<file path="src/rtl/io_out_bcd_conv_pkg.sv">
// Shared definitions for the memory-mapped output port / BCD converter.
//   - default word addresses of the two output ports
//   - converter FSM state encoding
//   - number of double-dabble shift steps per conversion
package io_out_bcd_conv_pkg;

  localparam logic [31:0] PORT1_ADDR_DEF = 32'h0000_0080;
  localparam logic [31:0] PORT2_ADDR_DEF = 32'h0000_0084;

  // One shift per bit of the 32-bit port register.
  localparam int SHIFT_COUNT = 32;

  typedef enum logic [1:0] {
    ST_IDLE  = 2'd0,
    ST_SHIFT = 2'd1,
    ST_DONE  = 2'd2
  } state_t;

endpackage

</file>
<file path="src/rtl/io_out_bcd_conv_bcd_add3.sv">
// Double-dabble correction cell: a BCD nibble of 5 or more gets +3 so that
// the following left shift carries correctly into the next decimal digit.
//   din  : BCD nibble before correction
//   dout : corrected nibble
module bcd_add3 (
  input  logic [3:0] din,
  output logic [3:0] dout
);

  assign dout = (din >= 4'd5) ? din + 4'd3 : din;

endmodule

</file>
<file path="src/rtl/io_out_bcd_conv.sv">
// Two memory-mapped 32-bit output ports with a shared serial binary-to-BCD
// converter that shows each port's value mod 100 as two decimal digits.
//   clock, resetn        : clock, synchronous active-low reset
//   addr, datain         : CPU store address / data
//   write_io_enable      : CPU I/O store strobe
//   out_port1, out_port2 : port registers
//   num0..num3           : port 1 ones/tens, port 2 ones/tens
//   busy                 : conversion running or pending
//   done                 : one-cycle pulse after a digit pair update
module io_out_bcd_conv
  import io_out_bcd_conv_pkg::*;
#(
  parameter logic [31:0] PORT1_ADDR = PORT1_ADDR_DEF,
  parameter logic [31:0] PORT2_ADDR = PORT2_ADDR_DEF
) (
  input  logic        clock,
  input  logic        resetn,
  input  logic [31:0] addr,
  input  logic [31:0] datain,
  input  logic        write_io_enable,
  output logic [31:0] out_port1,
  output logic [31:0] out_port2,
  output logic [3:0]  num0,
  output logic [3:0]  num1,
  output logic [3:0]  num2,
  output logic [3:0]  num3,
  output logic        busy,
  output logic        done
);

  state_t      state_reg, state_next;
  logic        pend1_reg, pend2_reg;
  logic        sel2_reg;            // 0: converting port 1, 1: port 2
  logic [31:0] shift_reg;
  logic [7:0]  bcd_reg;
  logic [5:0]  cnt_reg;
  logic        done_reg;
  logic [31:0] port1_reg, port2_reg;
  logic [3:0]  num0_reg, num1_reg, num2_reg, num3_reg;

  logic        load, finish;
  logic        wr1, wr2;
  logic [7:0]  bcd_adj;
  logic [39:0] shifted;

  assign wr1 = write_io_enable && (addr == PORT1_ADDR);
  assign wr2 = write_io_enable && (addr == PORT2_ADDR);

  bcd_add3 u_add3_lo (.din(bcd_reg[3:0]), .dout(bcd_adj[3:0]));
  bcd_add3 u_add3_hi (.din(bcd_reg[7:4]), .dout(bcd_adj[7:4]));

  // The hundreds carry falls off the top, leaving value mod 100.
  assign shifted = {bcd_adj, shift_reg} << 1;

  always_ff @(posedge clock) begin
    if (!resetn) state_reg <= ST_IDLE;
    else         state_reg <= state_next;
  end

  always_comb begin
    state_next = state_reg;
    load       = 1'b0;
    finish     = 1'b0;
    case (state_reg)
      ST_IDLE: begin
        if (pend1_reg || pend2_reg) begin
          load       = 1'b1;
          state_next = ST_SHIFT;
        end
      end
      ST_SHIFT: begin
        if (cnt_reg == 6'(SHIFT_COUNT - 1)) state_next = ST_DONE;
      end
      ST_DONE: begin
        finish     = 1'b1;
        state_next = ST_IDLE;
      end
      default: state_next = ST_IDLE;
    endcase
  end

  always_ff @(posedge clock) begin
    if (!resetn) begin
      port1_reg <= '0;
      port2_reg <= '0;
      pend1_reg <= 1'b0;
      pend2_reg <= 1'b0;
      sel2_reg  <= 1'b0;
      shift_reg <= '0;
      bcd_reg   <= '0;
      cnt_reg   <= '0;
      done_reg  <= 1'b0;
      num0_reg  <= '0;
      num1_reg  <= '0;
      num2_reg  <= '0;
      num3_reg  <= '0;
    end else begin
      done_reg <= finish;

      if (wr1) port1_reg <= datain;
      if (wr2) port2_reg <= datain;

      // A store on the same edge as the load re-arms the flag, so the
      // fresh value gets its own conversion.
      if (wr1)                     pend1_reg <= 1'b1;
      else if (load && pend1_reg)  pend1_reg <= 1'b0;
      if (wr2)                     pend2_reg <= 1'b1;
      else if (load && !pend1_reg) pend2_reg <= 1'b0;

      if (load) begin
        sel2_reg  <= !pend1_reg;
        shift_reg <= pend1_reg ? port1_reg : port2_reg;
        bcd_reg   <= '0;
        cnt_reg   <= '0;
      end else if (state_reg == ST_SHIFT) begin
        bcd_reg   <= shifted[39:32];
        shift_reg <= shifted[31:0];
        cnt_reg   <= cnt_reg + 6'd1;
      end

      if (finish) begin
        if (sel2_reg) begin
          num3_reg <= bcd_reg[7:4];
          num2_reg <= bcd_reg[3:0];
        end else begin
          num1_reg <= bcd_reg[7:4];
          num0_reg <= bcd_reg[3:0];
        end
      end
    end
  end

  assign out_port1 = port1_reg;
  assign out_port2 = port2_reg;
  assign num0      = num0_reg;
  assign num1      = num1_reg;
  assign num2      = num2_reg;
  assign num3      = num3_reg;
  assign done      = done_reg;
  assign busy      = (state_reg != ST_IDLE) || pend1_reg || pend2_reg;

endmodule

</file>
<file path="config.mk">
export PLATFORM = ihp-sg13g2
export DESIGN_NAME = io_out_bcd_conv
export DESIGN_NICKNAME = d
export VERILOG_FILES = /design/src/rtl/io_out_bcd_conv_pkg.sv /design/src/rtl/io_out_bcd_conv_bcd_add3.sv /design/src/rtl/io_out_bcd_conv.sv
export SDC_FILE = /design/constraint.sdc
export NUM_CORES = 1
export LEC_CHECK = 0
export BUFFER_PORTS_ARGS = -buffer_cell sg13g2_buf_2
export CAP_MARGIN = 10
export CORE_MARGIN = 30
export CORE_UTILIZATION = 37
export CTS_CLUSTER_SIZE = 7
export DETAILED_ROUTE_END_ITERATION = 12
export GPL_ROUTABILITY_DRIVEN = 0
export HOLD_SLACK_MARGIN = 0.02
export PLACE_DENSITY_LB_ADDON = 0.12
export SETUP_SLACK_MARGIN = 0.5
export SYNTH_ARGS = -nofsm -noshare
export SYNTH_HDL_FRONTEND = slang
export SYNTH_SLANG_ARGS = --single-unit
</file>
<file path="constraint.sdc">
create_clock -name clock -period 2.96 [get_ports clock]
set_input_delay 0.444 -clock clock [delete_from_list [all_inputs] [get_ports clock]]
set_output_delay 0.444 -clock clock [all_outputs]
set_load 0.005 [all_outputs]
</file>
==> impl_metrics.env, run 1 <==
export IMPL_dieHeight_um=238
export IMPL_status="finished with violations"
export IMPL_dp_worst_setup_slack_ns=0.850
export IMPL_grt_max_degree=17
export IMPL_fin_crit_sh_pct=57.8
export IMPL_ys_seq_elements=132
export IMPL_nets=1072
export IMPL_postCtsSetupBuffers=0
export IMPL_io_pins=149
export IMPL_leakagePower_nw=1090
export IMPL_rr_endpoint="shift_reg[14]"
export IMPL_start_util_pct=37.2
export IMPL_netSwitchingFraction_pct=14.7
export IMPL_cts_buffer_depth=3
export IMPL_ff2ff_path_depth=6
export IMPL_drcViolationCount=0
export IMPL_viasPerCell=5.32
export IMPL_rsz0062_at_grt="false"
export IMPL_dr_pass1_iters=4
export IMPL_fin_ws_ns=1.25
export IMPL_area_growth_syn_to_layout_pct=31.1
export IMPL_path_max_fanout=8
export IMPL_p_per_area_nw_per_um2=310
export IMPL_cts_root_buf="buf_8"
export IMPL_holdWs_ns=0.288
export IMPL_fmax_ghz=0.585
export IMPL_grt_pass1_wl_um=41200
export IMPL_ctsResizeCount=0
export IMPL_cts_tree="done"
export IMPL_critical_path_required_ns=3.20
export IMPL_slew_viol_final=0
export IMPL_max_vdd_ir_drop_v=0.00671
export IMPL_dieArea_sq_um=56600
export IMPL_avgSynthCellArea_sq_um=17.5
export IMPL_drv_cap=0
export IMPL_arrival_ns=1.95
export IMPL_min_from="cnt_reg[5]"
export IMPL_synth_distinct_cells=27
export IMPL_postRouteAntennaNets=0
export IMPL_wire_per_inst_um=26.4
export IMPL_fin_tns_setup_ns=0
export IMPL_r2r_start="pend2_reg"
export IMPL_clk_latency_ns=0.37
export IMPL_drtIter0Drc=232
export IMPL_drv_fanout=1
export IMPL_grt_pass1_vias=5914
export IMPL_critPathKind="in -> reg"
export IMPL_p_int_w=0.00406
export IMPL_grt_antenna_before_repair=0
export IMPL_drive_gt1_share_pct=20.2
export IMPL_start_kind="primary input"
export IMPL_post_route_util_pct=48.7
export IMPL_slew_headroom_pct=74.4
export IMPL_worstMarginPinSlew_ns=0.643
export IMPL_synthesis_area_sq_um=11700
export IMPL_hold_depth=1
export IMPL_finalHoldViolations=0
export IMPL_register_area_sq_um=6470
export IMPL_hold_path_class="reg -> reg"
export IMPL_htree_levels=5
export IMPL_pwr_share_seq_pct=50.8
export IMPL_finalCriticalPeriod_ns=1.71
export IMPL_finClkSkew_ns=0.00587
export IMPL_multi_input_area_sq_um=4520
export IMPL_grt_overflow=0
export IMPL_route_vias_total=5358
export IMPL_numCtsBuffers=49
export IMPL_violations="fanout limit"
export IMPL_diodes=0
export IMPL_p_sw_w=0.000702
export IMPL_layout_commonest_cell="buf_2"
export IMPL_port_buffers=148
export IMPL_end_kind="flip-flop"
export IMPL_path_clk_slew_ns=0.02
export IMPL_nFillCells=1907
export IMPL_synth_cells=668
export IMPL_finalSetupViolations=0
export IMPL_hold_end="state_reg[1]"
export IMPL_cts_sinks=132
export IMPL_dp_hpwl_um=21000
export IMPL_p_clk_share_pct=47.2
export IMPL_wl_um=26600
export IMPL_combinationalPowerShare_pct=2.0
export IMPL_die_x_um=238
export IMPL_core_area_sq_um=31600
export IMPL_nWellTaps=0
export IMPL_grt_usage_pct=6.31
export IMPL_synth_main_ff_cell="dfrbpq_1"
export IMPL_ctsHoldBuffers=0
export IMPL_final_cell_mix="buf_2 (150), dfrbpq_1 (132), tiehi (132)"
export IMPL_r2r_setup_slack_ns=1.34
export IMPL_ys_warn_count=1
export IMPL_ys_seq_area_share_pct=55.2
export IMPL_rows=47
power groups by stage:
stage | Clock (W) | Combinational (W) | Sequential (W)
6_report | 0.00225 | 0.0000951 | 0.00242
5_1_grt | 0.00237 | 0.000108 | 0.00242
4_1_cts | 0.00228 | 0.0000937 | 0.00242
3_5_place_dp | 0 | 0.0000934 | 0.00244
3_3_place_gp | 0 | 0.0000938 | 0.00244
2_1_floorplan | 0 | 0.0000498 | 0.00244
worst max-delay path by stage:
stage / end / slack (ns) / start
after CTS: out_port2[30] / 1.24 / addr[14]
final: out_port2[30] / 1.25 / addr[14]
after detailed placement: out_port2[23] / 0.85 / addr[14]
after floorplan: out_port1[10] / 1.49 / addr[14]
after global placement: out_port2[29] / 0.90 / addr[14]
after global routing: out_port2[30] / 1.13 / addr[14]
synthesized netlist by cell type (4+ instances only):
library cell / instances / area share, %
o21ai_1: 102 / 7.9
nand2_1: 58 / 3.6
dfrbpq_1: 132 / 55
a21oi_1: 58 / 4.5
nor4_1: 6 / 0.56
xor2_1: 4 / 0.50
nor2_1: 24 / 1.5
nand3_1: 42 / 3.3
and2_1: 70 / 5.4
inv_1: 7 / 0.33
buf_2: 11 / 0.85
nand2b_1: 11 / 0.85
a22oi_1: 36 / 3.3
buf_1: 45 / 2.8
buf_8: 5 / 1.0
mux2_1: 32 / 5.0
per-layer routing:
layer / track usage, % / wire [um]
Metal3: 11.0 / 12800
Metal5: 0 / 0
Metal2: 14.6 / 13400
Metal4: 0 / 330
cells by family (layout without fill, tap and decap cells):
family          after synthesis  after routing  share of synthesized area [%]
xor+xnor                      7              7                          0.867
flops                       132            132                           55.2
buf+inv                      72            280                           6.25
compound gates              198            198                           16.0
mux                          32             32                           4.95
simple gates                226            226                           16.7
other cells                   1            132                         0.0619
cell type report:
type	instances	area share [%]
flip-flops and latches	132	42.1
clock inverters	4	0.142
repair buffers	220	12.2
clock buffers	49	9.78
multi-input cells	463	29.4
tie cells	132	6.23
inverters	7	0.248
critical path, cell delays in order:
cell and delay (ns):
buf_2 0.06, nor4_2 0.13, nand4_1 0.17, nor4_2 0.34
and2_1 0.26, buf_1 0.22, buf_1 0.22, o21ai_1 0.10
per-stage QoR:
step / total power, W / area, sq um / std cells
2_1_floorplan: 0.00249 / 12700 / 799
3_3_place_gp: 0.00253 / 13800 / 954
3_5_place_dp: 0.00253 / 13800 / 954
4_1_cts: 0.00479 / 15400 / 1007
5_1_grt: 0.00490 / 15400 / 1007
6_report: 0.00476 / 15400 / 1007
No activity file was read; power rests on OpenSTA's default activity.
==> inputs of run 2 (changes only) <==
==> constraint.sdc (replaced) <==
create_clock -name clock -period 1.45 [get_ports clock]
set_input_delay 0.2175 -clock clock [delete_from_list [all_inputs] [get_ports clock]]
set_output_delay 0.2175 -clock clock [all_outputs]
set_load 0.005 [all_outputs]
==> impl_metrics.env, run 2 (synthesis results as in run 1) <==
export IMPL_status="finished with violations"
export IMPL_violations="fanout limit"
export IMPL_drv_fanout=1
export IMPL_wl_metal2_um=14900
export IMPL_r2r_start="state_reg[1]"
export IMPL_critPathKind="reg -> reg"
export IMPL_nWellTaps=0
export IMPL_core_area_sq_um=31600
export IMPL_dr_wl_metal3_um=13200
export IMPL_grt_antenna_before_repair=0
export IMPL_slowest_stage="dfrbpq_2"
export IMPL_postRouteAntennaNets=0
export IMPL_metal4_length_um=291
export IMPL_layout_commonest_cell="buf_2"
export IMPL_cts_root_buf="buf_8"
export IMPL_hold_depth=3
export IMPL_wl_um=28400
export IMPL_leakagePower_nw=1010
export IMPL_htree_levels=5
export IMPL_path_max_fanout=8
export IMPL_rr_endpoint="shift_reg[14]"
export IMPL_start_util_pct=37.2
export IMPL_dr_pass1_iters=5
export IMPL_io_pins=149
export IMPL_worstMarginPinSlew_ns=0.198
export IMPL_start_kind="flip-flop"
export IMPL_drive_gt1_share_pct=30.9
export IMPL_drv_cap=0
export IMPL_finalCriticalPeriod_ns=1.10
export IMPL_slew_headroom_pct=92.1
export IMPL_dp_cells=978
export IMPL_ff2ff_path_depth=10
export IMPL_grt_overflow=0
export IMPL_finalSetupViolations=0
export IMPL_port_buffers=148
export IMPL_final_cell_mix="buf_2 (159), tiehi (132), dfrbpq_1 (118)"
export IMPL_area_growth_syn_to_layout_pct=49.5
export IMPL_drcViolationCount=0
export IMPL_viasPerCell=5.21
export IMPL_dieArea_sq_um=56600
export IMPL_final_cells=1081
export IMPL_clk_latency_ns=0.37
export IMPL_fin_tns_setup_ns=0
export IMPL_fin_crit_sh_pct=75.5
export IMPL_grt_pass1_vias=6072
export IMPL_rows=47
export IMPL_finalHoldViolations=0
export IMPL_dp_hpwl_um=21400
export IMPL_stdcell_area_sq_um=17500
export IMPL_cts_tree="done"
export IMPL_wire_per_inst_um=26.3
export IMPL_cts_buffer_depth=3
export IMPL_critPathTopFamily="buffers and inverters"
export IMPL_crit_top_cell="buf_2"
export IMPL_arrival_ns=1.34
export IMPL_r2r_setup_slack_ns=0.35
export IMPL_diodes=0
export IMPL_finClkSkew_ns=0.00591
export IMPL_drtIter0Drc=278
export IMPL_cp_num_buf_inv=6
export IMPL_cts_sinks=132
export IMPL_critical_path_required_ns=1.69
export IMPL_dieHeight_um=238
export IMPL_route_vias_total=5636
export IMPL_max_stage_delay_ns=0.21
export IMPL_slew_viol_final=0
export IMPL_grt_usage_pct=6.46
export IMPL_die_x_um=238
export IMPL_path_clk_slew_ns=0.03
export IMPL_p_per_area_nw_per_um2=558
export IMPL_placed_area_sq_um=14300
export IMPL_crit_path_end="shift_reg[14]"
export IMPL_max_vdd_ir_drop_v=0.0102
export IMPL_cp_startpoint="state_reg[1]"
export IMPL_grt_max_degree=17
export IMPL_ctsHoldBuffers=0
export IMPL_nFillCells=1756
export IMPL_grt_pass1_wl_um=42200
export IMPL_end_kind="flip-flop"
export IMPL_hold_path_class="in -> reg"
export IMPL_rsz0062_at_grt="true"
export IMPL_nets=1146
export IMPL_fmax_ghz=0.913
export IMPL_numCtsBuffers=49
export IMPL_crit_chain="nor2_2, buf_2, buf_1, o21ai_1, buf_2, buf_2, buf_8, buf_8, o21ai_1, a21oi_1"
export IMPL_cp_depth=10
[run 2: cell count changes in the layout (fill, tap and decap cells not counted), sizes merged]
cell | before | now
buf | 269 | 343
[run 2: routing by layer]
layer   track usage (%)  up-vias  part of all wire (%)
Metal5                0        -                     0
Metal4                0        0                   1.0
Metal1                -     3130                     -
Metal3             11.1       44                    47
Metal2             15.1     2462                    52
[run 2: worst min-delay path by stage]
| stage | start | to | slack [ns] |
|---|---|---|---|
| 2_1_floorplan | cnt_reg[5] | state_reg[1] | 0.27 |
| 5_1_grt | addr[2] | out_port2[14] | 0.08 |
| 4_1_cts | addr[2] | out_port2[14] | 0.06 |
| 6_report | addr[2] | out_port2[14] | 0.07 |
| 3_5_place_dp | cnt_reg[5] | state_reg[1] | 0.28 |
| 3_3_place_gp | cnt_reg[5] | state_reg[1] | 0.28 |
[run 2: layout make-up]
class / instances / area, sq um / area share [%]
clock inverters: 4 / 21.8 / 0.124
repair buffers: 294 / 3820 / 21.8
multi-input cells: 463 / 4690 / 26.7
flip-flops and latches: 132 / 6490 / 37.0
tie cells: 132 / 958 / 5.47
clock buffers: 49 / 1500 / 8.58
inverters: 7 / 38.1 / 0.217
[run 2: per-stage QoR]
step                      total power, W  hold WS (ns)  utilization, %  worst slack (ns)
final                            0.00979        0.0704            55.5             0.355
after detailed placement         0.00518         0.280            45.3          0.000445
after global routing              0.0100        0.0768            55.5             0.264
after floorplan                  0.00508         0.266               -             0.251
after global placement           0.00518         0.275            45.3            0.0608
after CTS                        0.00983        0.0631            53.3             0.334
[run 2: worst reg2reg max path: cells and delay by family, from the launching register on]
| kind | cells | stage delay [ns] |
|---|---|---|
| AOI/OAI and AO/OA | 3 | 0.19 |
| and+or+nand+nor | 1 | 0.08 |
| buffers and inverters | 6 | 0.49 |
| DFF | 1 | 0.21 |
[run 2: where the power goes]
part	internal [W]	switching (W)	total [W]
registers	0.00494	0.000000000000630	0.00494
clock network	0.00327	0.00135	0.00462
logic	0.000100	0.000130	0.000230
total	0.00831	0.00148	0.00979
[run 2: timing repair]
action	CTS	global route
gates resized for setup	92	75
pin swaps	23	30
setup buffers	30	20
endpoints found under the setup margin	115	135
